### src/rtl/mutex_req_ctrl.sv
// Per-input-port request controller feeding the router mutex: buffers flits,
// holds a 4-phase req/grant handshake for the duration of each packet.
module mutex_req_ctrl #(
    parameter int unsigned DATA_W      = 16,
    parameter int unsigned FIFO_DEPTH  = 4,
    parameter int unsigned SYNC_STAGES = 2
) (
    input  logic              clk,
    input  logic              reset,
    input  logic              in_valid,
    output logic              in_ready,
    input  logic [DATA_W-1:0] in_data,
    input  logic              in_head,
    input  logic              in_tail,
    output logic              req,
    input  logic              grant,
    output logic              out_valid,
    input  logic              out_ready,
    output logic [DATA_W-1:0] out_data,
    output logic              out_tail,
    output logic              drop_err,
    output logic              proto_err
);

    localparam int unsigned AW = (FIFO_DEPTH > 1) ? $clog2(FIFO_DEPTH) : 1;
    localparam int unsigned EW = DATA_W + 2;
    localparam logic [AW:0] DEPTH_C = (AW + 1)'(FIFO_DEPTH);

    typedef enum logic [1:0] {
        IDLE = 2'd0,
        REQ  = 2'd1,
        XFER = 2'd2,
        REL  = 2'd3
    } state_t;

    state_t state, next_state;

    logic [EW-1:0]          mem [FIFO_DEPTH];
    logic [AW-1:0]          wr_ptr, rd_ptr;
    logic [AW:0]            count;
    logic                   full, empty;
    logic                   push, pop;
    logic                   accept_en;
    logic [EW-1:0]          head_entry;
    logic                   head_bit, tail_bit;
    logic [SYNC_STAGES-1:0] sync_q;
    logic                   grant_s;
    logic                   fwd_pop, drop, set_proto, req_d;

    // ---------------- input buffer ----------------
    assign full       = (count == DEPTH_C);
    assign empty      = (count == '0);
    // accept_en keeps in_ready low while reset is held and until the first edge after release
    assign in_ready   = accept_en & ~full;
    assign push       = in_valid & in_ready;
    assign pop        = fwd_pop | drop;
    assign head_entry = mem[rd_ptr];
    assign head_bit   = head_entry[EW-1];
    assign tail_bit   = head_entry[EW-2];

    always_ff @(posedge clk) begin
        if (push) mem[wr_ptr] <= {in_head, in_tail, in_data};
    end

    always_ff @(posedge clk or negedge reset) begin
        if (!reset) begin
            wr_ptr <= '0;
            rd_ptr <= '0;
            count  <= '0;
        end else begin
            if (push) wr_ptr <= wr_ptr + 1'b1;
            if (pop)  rd_ptr <= rd_ptr + 1'b1;
            case ({push, pop})
                2'b10:   count <= count + 1'b1;
                2'b01:   count <= count - 1'b1;
                default: count <= count;
            endcase
        end
    end

    // ---------------- grant synchronizer ----------------
    always_ff @(posedge clk or negedge reset) begin
        if (!reset) sync_q <= '0;
        else        sync_q <= {sync_q[SYNC_STAGES-2:0], grant};
    end
    assign grant_s = sync_q[SYNC_STAGES-1];

    // ---------------- FSM: state register ----------------
    always_ff @(posedge clk or negedge reset) begin
        if (!reset) begin
            state     <= IDLE;
            req       <= 1'b0;
            drop_err  <= 1'b0;
            proto_err <= 1'b0;
            accept_en <= 1'b0;
        end else begin
            state     <= next_state;
            req       <= req_d;
            drop_err  <= drop;
            accept_en <= 1'b1;
            if (set_proto) proto_err <= 1'b1;
        end
    end

    // ---------------- FSM: next state ----------------
    always_comb begin
        next_state = state;
        case (state)
            IDLE: if (!empty && head_bit)  next_state = REQ;
            REQ:  if (grant_s)             next_state = XFER;
            XFER: if (fwd_pop && tail_bit) next_state = REL;
            REL:  if (!grant_s)            next_state = IDLE;
            default:                       next_state = IDLE;
        endcase
    end

    // ---------------- FSM: outputs ----------------
    always_comb begin
        out_valid = (state == XFER) && !empty;
        fwd_pop   = out_valid && out_ready;
        drop      = (state == IDLE) && !empty && !head_bit;
        set_proto = (state == XFER) && !grant_s;
        // req is registered from the next state so it only rises out of IDLE and falls on the tail pop
        req_d     = (next_state == REQ) || (next_state == XFER);
        out_data  = out_valid ? head_entry[DATA_W-1:0] : '0;
        out_tail  = out_valid ? tail_bit : 1'b0;
    end

endmodule

### config.mk
export PLATFORM = ihp-sg13g2
export DESIGN_NAME = mutex_req_ctrl
export DESIGN_NICKNAME = d
export VERILOG_FILES = /design/src/rtl/mutex_req_ctrl.sv
export SDC_FILE = /design/constraint.sdc
export NUM_CORES = 1
export LEC_CHECK = 0
export BUFFER_PORTS_ARGS = -buffer_cell sg13g2_buf_4
export CORE_ASPECT_RATIO = 0.8
export CORE_UTILIZATION = 58
export CTS_CLUSTER_SIZE = 8
export DETAILED_ROUTE_END_ITERATION = 10
export PLACE_DENSITY = 0.8
export SKIP_CTS_REPAIR_TIMING = 1
export SLEW_MARGIN = 20
export SYNTH_ARGS = -nofsm -noshare
export SYNTH_HDL_FRONTEND = slang
export SYNTH_SLANG_ARGS = --single-unit
### constraint.sdc
create_clock -name clk -period 1.4 [get_ports clk]
set_input_delay 0.07 -clock clk [delete_from_list [all_inputs] [get_ports clk]]
set_output_delay 0.07 -clock clk [all_outputs]
set_load 0.05 [all_outputs]
* Word-level counts from Yosys, hierarchy flattened
Memory sizes are Yosys's and may differ from the RTL's.
Cells that the tools add are included.
** Storage, ports and cells
- Bits of input ports :: 23
- Bits in writable memories :: 72
- Memories kept :: 1
- Flip-flop bits (word level) :: 15
** Memories
- mem :: words 4, width 18, rd ports 1, clocked after Yosys merged registers in 0, wr ports 1, line 38 : logic [EW-1:0] mem [FIFO_DEPTH];
** Cells by class
- Muxes and demuxes :: 10
- Bitwise gates (word level) :: 4
- Add/sub/neg operators :: 4
- Equality and inequality tests :: 8
- Reduce and logical (&&, ||, !) cells :: 14
** Operators by type and width (count)
- $mux W16 :: 1
- $eq A2 B2 Y1 const B :: 4
- $mux W2 :: 4
- $pmux W2 S4 :: 1
- $logic_and A1 B1 Y1 :: 7
- $eq A2 B1 Y1 const B :: 3
- $pmux W3 S2 :: 1
- $add A2 B1 Y2 const B :: 2
- $add A3 B1 Y3 const B :: 1
- $eq A3 B3 Y1 const B :: 1
- $logic_not A1 Y1 :: 3
- $logic_not A3 Y1 :: 1
- $mux W1 :: 3
- $sub A3 B1 Y3 const B :: 1
- $and A1 B1 Y1 :: 2
- $logic_not A2 Y1 :: 1
- $reduce_bool A2 Y1 :: 1
- $logic_or A1 B1 Y1 :: 1
- $not A1 Y1 :: 1
- $or A1 B1 Y1 :: 1

* Longest topological paths before layout
Gate-level depths: netlist (run 1).
- Word-level depth :: 9
- Depth in mapped cells :: 7

* Worst setup path after synthesis (run 1)
OpenSTA, ideal clock, no wires.
- Path type :: reg2out
- Start :: register state[0]
- End :: output out_data[14]
- Path buffers :: 2
- Stages on the path, launching flop included :: 6
- Setup slack :: 0.236 ns
- Data arrival time :: 1.094 ns
- Path through :: dfrbpq_1 nand2b_1 nor2_1 buf_2 buf_1 and2_1
** Between the ends
- Cells in the longest elaborated chain, start to end :: 3
** Ends and longest elaborated chain
- start, declared :: line 36 : state_t state, next_state;
- start signal, assigned :: line 97 : state <= next_state;
- $eq A2 B2 Y1 :: line 119 : out_valid = (state == XFER) && !empty;
- $logic_and A1 B1 Y1 :: line 119
- net out_valid :: line 17 : output logic out_valid,
- $mux W16 :: line 125 : out_data = out_valid ? head_entry[DATA_W-1:0] : '0;
- end, declared :: line 19 : output logic [DATA_W-1:0] out_data,
The timed path passes the listed nets, and every way through them passes these cells.

* Final worst setup path (run 1)
- Start :: register rd_ptr[0]
- End :: output out_data[10]
** Between the ends
- Cells in the longest elaborated chain, start to end :: 2
** Ends and longest elaborated chain
- start, declared :: line 39 : logic [AW-1:0] wr_ptr, rd_ptr;
- start signal, assigned :: line 72 : if (pop) rd_ptr <= rd_ptr + 1'b1;
- $mem_v2 Z4 W18
- $mux W16 :: line 125
No other way between the ends.

==> out/results.env, run 1 <==
YOSYSTOPAREACELL='sg13g2_dfrbpq_1'
CTS_NUM_SINKS=87
VDD_DROP_MAX_uV=16000
CRITICAL-PATH-SLOWEST-CELL='sg13g2_mux4_1'
DRV_CAP=0
GRT_ANTENNA_BEFORE_REPAIR=0
VIA_PER_INST=5.45
FLOORPLAN.INITIALDENSITY_PCT=61.2
LAYOUTNONFILLERINSTCOUNT=423
VIA_COUNT_OF_THE_FIRST_GLOBAL_ROUTING_PASS=2549
GRT_USE_TOTAL_PCT=7.05
RSZ_0062_RAISED_AFTER_GLOBAL_ROUTING='false'
CLOCK.FMAX_MHz=773
SYNTH.YOSYS.WARNINGS=1
DRT_ITER0_DRC=118
SYN_AREA_SQ_MM=0.00716
FINAL_NET_COUNT=439
SYNTH-SEQ-CELLS=87
TOTALWIRELENGTH_MM=10.6
ROUTED_WIRE_LENGTH_PER_INSTANCE_MICRONS=25.2
SWITCHING_PART_OF_THE_TOTAL_POWER_PCT=23.9
CRIT_PATH_MAX_FANOUT=6
SETUP-VIOLATIONS-FINAL=0
FIRST_PASS_DETAILED_ROUTE_ITERATION_TOTAL=6
CRITICAL_PATH_REQUIRED_NS=1.33
HOLD_VIOL=1
ANTENNADIODECOUNT=0
FLOORPLAN.DIE.HEIGHT_MICRONS=134
REPORT.FINAL.SLEW_VIOL_COUNT=0
WORST_PATH_DOMINANT_CELL_FAMILY='buffers and inverters'
FINISHED_CELL_AREA_SQ_MM=0.00909
VIOLATED_CHECKS='negative hold slack, max-fanout violations'
CTS_HTREE_LEVELS=4
OUTCOME='complete, but fails checks'
INST_COUNT_DP=375
CLOCK_PATH_BUFFERS=2
CORE.ROWCOUNT=25
NUMBER_OF_MAX_FANOUT_VIOLATIONS_IN_THE_FINAL_REPORT=1
FINALCRITPERIODSHARE_PCT=92.4
P_COMB_SHARE_PCT=31.6
CLOCK_LATENCY_NS=0.34
WORST-SETUP-PATH-TYPE='reg -> out'
PATH_BUF_INV=2
SYN-MEAN-INSTANCE-AREA_SQ_UM=28.5
DP.FINAL_HPWL_MM=7.94
CRIT_PATH_END_KIND='output pin'
DRIVE_ABOVE_1_SHARE_PCT=20.3
CLK_PIN_SLEW_WORST_PATHS_NS=0.03
POWER.SHARE.CLOCK_PCT=14.9
COREAREA_SQ_MM=0.0117
WORST-R2R-SETUP-SLACK_NS=0.16
SYNTH.YOSYS.SEQ_AREA_SHARE_PCT=59.5
GRT_MAX_DEGREE=17
FIN_HOLD_WS_NS=-0.00294
SYN_TO_FINAL_GROWTH_PCT=27.0
PRE_CTS_SLACK_NS=0.103
SYNTH_LARGEST_TYPE_AREA_FRACTION_PCT=59.5
POST_DETAILED_PLACEMENT_CELL_AREA_SQ_MM=0.00822
CTS_TREE='done'
P_SWITCHING_mW=2.45
NUMCTSBUFFERS=17
POWER-PER-CELL-AREA_mW_PER_MM2=1130
P_INT_mW=7.80
N_FILL_CELL=438
DIE_W_MICRONS=159
POSTLAYOUTSETUPSLACKWORST_NS=0.106
DIE_AREA_SQ_MM=0.0214
SYNTHESIS.INSTANCES=251
GLOBALPLACE.CONGESTION=0.472
CRIT_ARRIVAL_NS=1.22
FLOORPLAN.TAPCELLS=0
HOLD_PATH.CLASS='in -> reg'
CRITPATHLAUNCHTYPE='flop'
SKEW_NS=0.00371
PLACE.PORT_BUFFERS=44
YOSYS-TOP-CELLS-AREA='sg13g2_dfrbpq_1 (60%), sg13g2_mux2_1 (19%), sg13g2_mux4_1 (9.6%)'
CLK_ROOT_BUFFER_CELL='sg13g2_buf_4'
FLOORPLAN.IO_PINS=45
GRT_PASS1_WL_MM=16.7
ANTENNA_VIOLATING_NETS_POST_ROUTE=0
DRC=0
GR_OVFL_TOTAL=0
POWER.STATIC_LEAKAGE_nW=240
PATH_CELLS='buf_2 -> mux4_1 -> and2_1 -> buf_4'
SEQUENTIAL_POWER_SHARE_PCT=53.5
POST-ROUTE-MIN-PERIOD_NS=1.29
TIGHTEST_SLEW_NS=0.232
TIMING.MAX_SLEW.REL_SLACK_PCT=90.7
YS_TYPES=28
NUM_VIAS=2306
CRITPATHMAXSTAGEDELAY_NS=0.27
stage by stage:
stage               utilization (%)  total power [mW]  hold slack [ns]  setup TNS (ns)
floorplan                         -              7.85            0.102               0
global placement               70.3              8.55            0.162               0
detailed placement             70.3              8.63            0.165               0
CTS                            74.0              10.2           -0.191           -1.41
global route                   77.7              10.7           0.0114               0
finish                         77.7              10.2         -0.00294               0
synthesized netlist by cell type:
cell and instances:
sg13g2_dfrbpq_1 87, sg13g2_mux2_1 74, sg13g2_mux4_1 18, sg13g2_and2_1 17, sg13g2_xnor2_1 7, sg13g2_buf_8 6
sg13g2_nand2_1 5, sg13g2_buf_4 3, sg13g2_inv_1 3, sg13g2_nand3_1 3, sg13g2_xor2_1 3, sg13g2_a21oi_2 2
sg13g2_buf_1 2, sg13g2_buf_2 2, sg13g2_nand2_2 2, sg13g2_nand2b_1 2, sg13g2_nor3_2 2, sg13g2_o21ai_1 2
sg13g2_or2_1 2, sg13g2_a21oi_1 1, sg13g2_buf_16 1, sg13g2_nand3b_1 1, sg13g2_nand4_1 1, sg13g2_nor2_1 1
sg13g2_nor2_2 1, sg13g2_nor3_1 1, sg13g2_nor4_2 1, sg13g2_tiehi 1
placed cells by master (no fill, tap or decap), drive strengths merged:
cell / instances
dfrbpq: 87
buf: 85
mux2: 74
tiehi: 73
dlygate4sd3: 20
mux4: 18
and2: 17
inv: 12
xnor2: 7
nand2: 7
nand3: 3
xor2: 3
nor3: 3
a21oi: 3
nor2: 2
or2: 2
o21ai: 2
nand2b: 2
nor4: 1
nand3b: 1
nand4: 1
layout make-up:
cell class,count,area [sq um],area share [%]
Sequential cell,87,4270,46.9
Multi-Input combinational cell,146,2620,28.8
Timing Repair Buffer,88,1220,13.4
Tie cell,73,530,5.83
Clock buffer,17,392,4.31
Clock inverter,9,49.0,0.539
Inverter,3,16.3,0.180
worst min-delay path, delay by kind of cell:
family	cells	cell delay [ns]
buffers and inverters	1	0.06
and+or+nand+nor	2	0.15
sequential cells by signal, summed over array words and instances, names as in the netlist:
register   count
rd_ptr         2
mem           72
sync_q         2
accept_en      1
state          2
proto_err      1
drop_err       1
req            1
count          3
wr_ptr         2
power by group through the flow:
stage | clock network [mW] | logic (mW) | registers, mW
floorplan | 0 | 2.48 | 5.37
global placement | 0 | 3.06 | 5.49
detailed placement | 0 | 3.11 | 5.53
CTS | 1.55 | 3.13 | 5.49
global route | 1.65 | 3.47 | 5.59
finish | 1.53 | 3.24 | 5.48
final timing paths:
path / start / to / cells past startpoint
setup / recovery: rd_ptr[0] / out_data[10] / 4
hold / removal: out_ready / state[0] / 3
setup reg to reg: count[1] / mem[1][3] / 6
hold reg to reg: sync_q[0] / sync_q[1] / 0
max in group asynchronous: reset / state[0] / 3
min in group asynchronous: reset / wr_ptr[0] / 2
layer usage:
layer / vias to the layer above / track usage [%] / wire [microns]
Metal5: - / 0 / 0
Metal1: 1252 / - / -
Metal4: 0 / 0 / 63
Metal3: 14 / 11.3 / 4780
Metal2: 1040 / 17.7 / 5800
cell families (layout without fill, tap and decap cells):
group	Yosys count	after routing	synth area share [%]
compound gates	5	5	0.786
simple gates	39	39	5.32
mux	92	92	28.3
buf+inv	17	117	3.90
other cells	1	73	0.101
flops	87	87	59.5
xor+xnor	10	10	2.03
(Power assumes the default switching activity.)
==> run 2: changes to the inputs <==
==> constraint.sdc (replaced) <==
create_clock -name clk -period 1.2 [get_ports clk]
set_input_delay 0.06 -clock clk [delete_from_list [all_inputs] [get_ports clk]]
set_output_delay 0.06 -clock clk [all_outputs]
set_load 0.05 [all_outputs]
==> run 2 against run 1 <==
The run ends with max-fanout violations, negative setup slack unresolved; sequential power is 17% higher; register-to-register slack worse by 0.13 ns; count of clock-buffer cells in the layout stayed put; clock power is 16% higher; largest power group unchanged.
==> out/results.env, run 2 (synthesis results as in run 1) <==
GRT_USE_TOTAL_PCT=7.29
WORSTHOLDENDPOINT='rd_ptr[0]'
CLOCK_LATENCY_NS=0.33
CRIT_PATH_END_KIND='output pin'
N_FILL_CELL=372
UTILIZATION_AFTER_LAYOUT_PCT=82.8
FLOORPLAN.DIE.HEIGHT_MICRONS=134
DIE_W_MICRONS=159
SYN_TO_FINAL_GROWTH_PCT=35.3
POWER.TOTAL_mW=12.7
SKEW_NS=0.00424
COREAREA_SQ_MM=0.0117
POST-ROUTE-MIN-PERIOD_NS=1.24
P_INT_mW=9.64
FINAL_COMMON_CELL='sg13g2_dfrbpq_1'
MOST-COMMON-LAYOUT-CELLS='sg13g2_dfrbpq_1 (82), sg13g2_mux2_1 (74), sg13g2_tiehi (73)'
DP.FINAL_HPWL_MM=8.13
FLOORPLAN.INITIALDENSITY_PCT=61.2
ROUTED_WIRE_LENGTH_PER_INSTANCE_MICRONS=25.4
VIA_COUNT_OF_THE_FIRST_GLOBAL_ROUTING_PASS=2611
REGMOSTFLOPS='mem'
REPORT.FINAL.SLEW_VIOL_COUNT=0
CLK_PIN_SLEW_WORST_PATHS_NS=0.03
CRITICAL_PATH_REQUIRED_NS=1.14
P_SWITCHING_mW=3.04
HOLD_PATH.CLASS='in -> reg'
CTS_TREE='done'
FLOORPLAN.TAPCELLS=0
FINALCRITPERIODSHARE_PCT=103
POSTLAYOUTSETUPSLACKWORST_NS=-0.0375
RSZ_0062_RAISED_AFTER_GLOBAL_ROUTING='true'
CLK_ROOT_BUFFER_CELL='sg13g2_buf_4'
DRT_ITER0_DRC=144
FLOORPLAN.IO_PINS=45
ANTENNADIODECOUNT=0
GRT_ANTENNA_BEFORE_REPAIR=0
POWER.STATIC_LEAKAGE_nW=225
LARGEST_REGS='mem: 72 flops, count: 3 flops'
GLOBALPLACE.CONGESTION=0.481
POWER-PER-CELL-AREA_mW_PER_MM2=1310
VIA_PER_INST=5.42
CRIT_ARRIVAL_NS=1.18
PLACE.PORT_BUFFERS=44
WORST-R2R-SETUP-SLACK_NS=0.03
DRC=0
SEQUENTIAL_POWER_SHARE_PCT=50.4
SWITCHING_PART_OF_THE_TOTAL_POWER_PCT=24.0
P_COMB_SHARE_PCT=35.6
CLOCK_PATH_BUFFERS=2
FIRST_PASS_DETAILED_ROUTE_ITERATION_TOTAL=4
LARGEST_REGISTER_FF_COUNT=72
SETUP-VIOLATIONS-FINAL=17
HOLD_VIOL=0
TOTALWIRELENGTH_MM=11.6
DRIVE_ABOVE_1_SHARE_PCT=22.5
CTS_HTREE_LEVELS=4
NUMCTSBUFFERS=17
NUM_VIAS=2461
TIMING.MAX_SLEW.REL_SLACK_PCT=92.4
R2R-START='count[2]'
FINISHED_CELL_AREA_SQ_MM=0.00969
NUMBER_OF_MAX_FANOUT_VIOLATIONS_IN_THE_FINAL_REPORT=1
VDD_DROP_MAX_uV=25200
CLOCK.FMAX_MHz=808
CORE.ROWCOUNT=25
DRV_CAP=0
POST_DETAILED_PLACEMENT_CELL_AREA_SQ_MM=0.00835
TIGHTEST_SLEW_NS=0.191
ANTENNA_VIOLATING_NETS_POST_ROUTE=0
GRT_MAX_DEGREE=17
WORST-SETUP-PATH-TYPE='reg -> out'
VIOLATED_CHECKS='max-fanout violations, negative setup slack'
CRITPATHLAUNCHTYPE='flop'
FINAL_NET_COUNT=470
WHS_PATH_DEPTH=3
GRT_PASS1_WL_MM=17.3
CRIT_PATH_MAX_FANOUT=7
HOLD_PATH_STARTPOINT='out_ready'
PRE_CTS_SLACK_NS=-0.00205
REGTOREGENDPOINT='count[2]'
R2R.WORST_PATH.CELLS=6
DIE_AREA_SQ_MM=0.0214
OUTCOME='complete, but fails checks'
CTS_NUM_SINKS=87
GR_OVFL_TOTAL=0
POWER.SHARE.CLOCK_PCT=13.9
## run 2: worst max path at each step
| stage | startpoint | endpoint | slack [ns] | cells past startpoint |
|---|---|---|---|---|
| floorplan | state[0] | out_data[14] | 0.05 | 5 |
| global placement | count[1] | mem[1][8] | 0.05 | 6 |
| detailed placement | state[0] | count[2] | -0.002 | 5 |
| CTS | state[0] | out_data[13] | -0.35 | 5 |
| global route | state[0] | out_data[0] | -0.12 | 5 |
| finish | state[0] | out_data[3] | -0.04 | 5 |
## run 2: area by class of cell
cell class | instances | area, sq um | share of cell area, %
tie | 73 | 530 | 5.47
clock buffer | 17 | 392 | 4.05
inverter | 3 | 16.3 | 0.169
timing repair buffer | 119 | 1800 | 18.6
multi-input combinational | 146 | 2630 | 27.1
clock inverter | 9 | 49.0 | 0.506
sequential | 87 | 4270 | 44.1
## run 2: worst max-delay path, cell delays in order, from the launching register on
cell and delay [ns]:
sg13g2_dfrbpq_2 0.20, sg13g2_nand2b_2 0.12, sg13g2_nor2_2 0.17, sg13g2_buf_8 0.14, sg13g2_and2_2 0.12, sg13g2_buf_8 0.09
## run 2: power groups by stage
stage / Combinational, mW / Clock (mW) / Sequential [mW]
6_report: 4.52 / 1.77 / 6.40
2_1_floorplan: 2.89 / 0 / 6.27
5_1_grt: 4.81 / 1.88 / 6.52
3_5_place_dp: 3.75 / 0 / 6.43
3_3_place_gp: 3.69 / 0 / 6.38
4_1_cts: 3.78 / 1.80 / 6.39
## run 2: per-layer routing
metal   vias up  global-route usage [%]  wire length (microns)
Metal5        -                       0                      0
Metal4        0                       0                    247
Metal3       39                    11.6                   4970
Metal2     1096                    18.5                   6340
Metal1     1326                       -                      -
## run 2: through the flow
stage	TNS, ns	hold slack [ns]	instances
2_1_floorplan	0	0.0922	323
3_3_place_gp	0	0.152	381
3_5_place_dp	-0.00205	0.152	381
4_1_cts	-5.58	-0.198	407
5_1_grt	-2.13	0.00387	454
6_report	-0.336	0.00716	454
==> run 3: changes to the inputs <==
--- a/config.mk
+++ b/config.mk
@@ -8,6 +8,7 @@
 export BUFFER_PORTS_ARGS = -buffer_cell sg13g2_buf_4
 export CORE_ASPECT_RATIO = 0.8
 export CORE_UTILIZATION = 58
+export CTS_BUF_LIST = sg13g2_buf_4 sg13g2_buf_8 sg13g2_buf_16
 export CTS_CLUSTER_SIZE = 8
 export DETAILED_ROUTE_END_ITERATION = 10
 export PLACE_DENSITY = 0.8
==> run 3 against run 2 <==
The run still ends with max-fanout violations, negative setup slack unresolved; core utilization is 3.2 points higher; sequential share of layout area shrank 1.6 points; first-iteration DRC count decreased by 13%; largest cell class unchanged.
==> out/results.env, run 3 (synthesis results as in run 1) <==
OUTCOME='complete, but fails checks'
VIOLATED_CHECKS='max-fanout violations, negative setup slack'
NUM_VIAS=2583
CTS_HTREE_LEVELS=4
CORE.ROWCOUNT=25
FLOORPLAN.TAPCELLS=0
MOST-COMMON-LAYOUT-CELLS='sg13g2_dfrbpq_1 (81), sg13g2_mux2_1 (74), sg13g2_tiehi (73)'
CLOCK_LATENCY_NS=0.46
RSZ_0062_RAISED_AFTER_GLOBAL_ROUTING='true'
WHS_PATH_DEPTH=2
FINISHED_CELL_AREA_SQ_MM=0.0101
TIMING.MAX_SLEW.REL_SLACK_PCT=86.9
CRITPATHMAXSTAGEDELAY_NS=0.20
TOTALWIRELENGTH_MM=13.0
CLOCK.FMAX_MHz=717
GLOBALROUTEMETAL3UTIL_PCT=11.7
SYN_TO_FINAL_GROWTH_PCT=40.5
HOLD_PATH_STARTPOINT='grant'
DIE_W_MICRONS=159
SKEW_NS=0.00710
POST_DETAILED_PLACEMENT_CELL_AREA_SQ_MM=0.00835
SETUP_TNS_NS=-3.07
FINALCRITPERIODSHARE_PCT=116
REPORT.FINAL.SLEW_VIOL_COUNT=0
DRV_CAP=0
HOLD_PATH.CLASS='in -> reg'
CTS_NUM_SINKS=87
CLK_PIN_SLEW_WORST_PATHS_NS=0.04
WORSTHOLDENDPOINT='sync_q[0]'
POWER-PER-CELL-AREA_mW_PER_MM2=1400
GRT_ANTENNA_BEFORE_REPAIR=0
GLOBALPLACE.CONGESTION=0.481
REGMOSTFLOPS='mem'
POSTLAYOUTSETUPSLACKWORST_NS=-0.194
WORST-R2R-SETUP-SLACK_NS=0.02
GLOBALROUTE.BUSIESTLAYER='Metal2'
LARGEST_REGISTER_FF_COUNT=72
VIA_COUNT_OF_THE_FIRST_GLOBAL_ROUTING_PASS=2601
DP.FINAL_HPWL_MM=8.13
FLOORPLAN.INITIALDENSITY_PCT=61.2
CLOCK_PATH_BUFFERS=2
NUMCTSBUFFERS=17
POWER.STATIC_LEAKAGE_nW=219
GRT_PASS1_WL_MM=17.8
ANTENNADIODECOUNT=0
PRE_CTS_SLACK_NS=-0.00205
NUMBER_OF_MAX_FANOUT_VIOLATIONS_IN_THE_FINAL_REPORT=1
LAYOUTNONFILLERINSTCOUNT=455
GRT_USE_TOTAL_PCT=7.51
CRITPATHLAUNCHTYPE='flop'
FLOORPLAN.DIE.HEIGHT_MICRONS=134
INST_COUNT_DP=381
UTILIZATION_AFTER_LAYOUT_PCT=86.0
ROUTED_WIRE_LENGTH_PER_INSTANCE_MICRONS=28.6
WORST_SETUP_PATH_STARTPOINT='state[0]'
DRT_ITER0_DRC=125
CTS_TREE='done'
FINAL_COMMON_CELL='sg13g2_dfrbpq_1'
PLACE.PORT_BUFFERS=44
FIN_HOLD_WS_NS=0.0666
VIA_PER_INST=5.68
FIRST_PASS_DETAILED_ROUTE_ITERATION_TOTAL=4
CRITICAL_PATH_REQUIRED_NS=1.14
CLK_ROOT_BUFFER_CELL='sg13g2_buf_4'
CRIT_ARRIVAL_NS=1.33
USE_METAL4_PCT=0
DRC=0
CRIT_PATH_END_KIND='output pin'
REGTOREGENDPOINT='rd_ptr[1]'
WORST-SETUP-PATH-TYPE='reg -> out'
CRITICAL-PATH-SLOWEST-CELL='sg13g2_dfrbpq_2'
DIE_AREA_SQ_MM=0.0214
POWER.TOTAL_mW=14.1
R2R.WORST_PATH.CELLS=7
HOLD_VIOL=0
DRIVE_ABOVE_1_SHARE_PCT=22.9
FINAL_NET_COUNT=471
LARGEST_REGS='mem: 72 flops, count: 3 flops'
R2R-START='state[0]'
COREAREA_SQ_MM=0.0117
TIGHTEST_SLEW_NS=0.327
POST-ROUTE-MIN-PERIOD_NS=1.39
ANTENNA_VIOLATING_NETS_POST_ROUTE=0
PATH_CELLS='nand2b_2 -> nor2_2 -> buf_2 -> and2_1 -> buf_8'
GRT_USE_METAL2_PCT=19.3
GR_OVFL_TOTAL=0
FLOORPLAN.IO_PINS=45
SETUP-VIOLATIONS-FINAL=18
GRT_MAX_DEGREE=17
CRIT_PATH_MAX_FANOUT=5
VDD_DROP_MAX_uV=20900
[run 3: where the power goes]
group	internal, mW	switching, mW	total, mW
combinational	2.78	1.85	4.63
sequential	5.85	0.605	6.46
clock	2.06	0.915	2.97
total	10.7	3.37	14.1
[run 3: worst max-delay path by stage]
stage,cells after the start,slack [ns],to
floorplan,5,0.05,out_data[14]
global placement,6,0.05,mem[1][8]
detailed placement,5,-0.002,count[2]
CTS,5,-0.48,out_data[0]
global route,5,-0.27,out_data[2]
finish,5,-0.19,out_data[2]
[run 3: worst max-delay path: cells and delay by family, from the launching register on]
family	cells	cell delay, ns
AND/OR/NAND/NOR	3	0.43
buffers and inverters	2	0.25
flip-flops	1	0.20
[run 3: area by class of cell]
type,instances,area (sq um)
Sequential cell,87,4270
Multi-Input combinational cell,146,2630
Timing Repair Buffer,120,1820
Fill cell,322,1640
Clock buffer,17,740
Tie cell,73,530
Clock inverter,9,49.0
Inverter,3,18.1
[run 3: per-layer routing]
layer	share of wire [%]	wire, microns	up-vias
Metal1	-	-	1332
Metal2	58	7580	1201
Metal3	40	5210	50
Metal4	1.8	238	0
Metal5	0	0	-
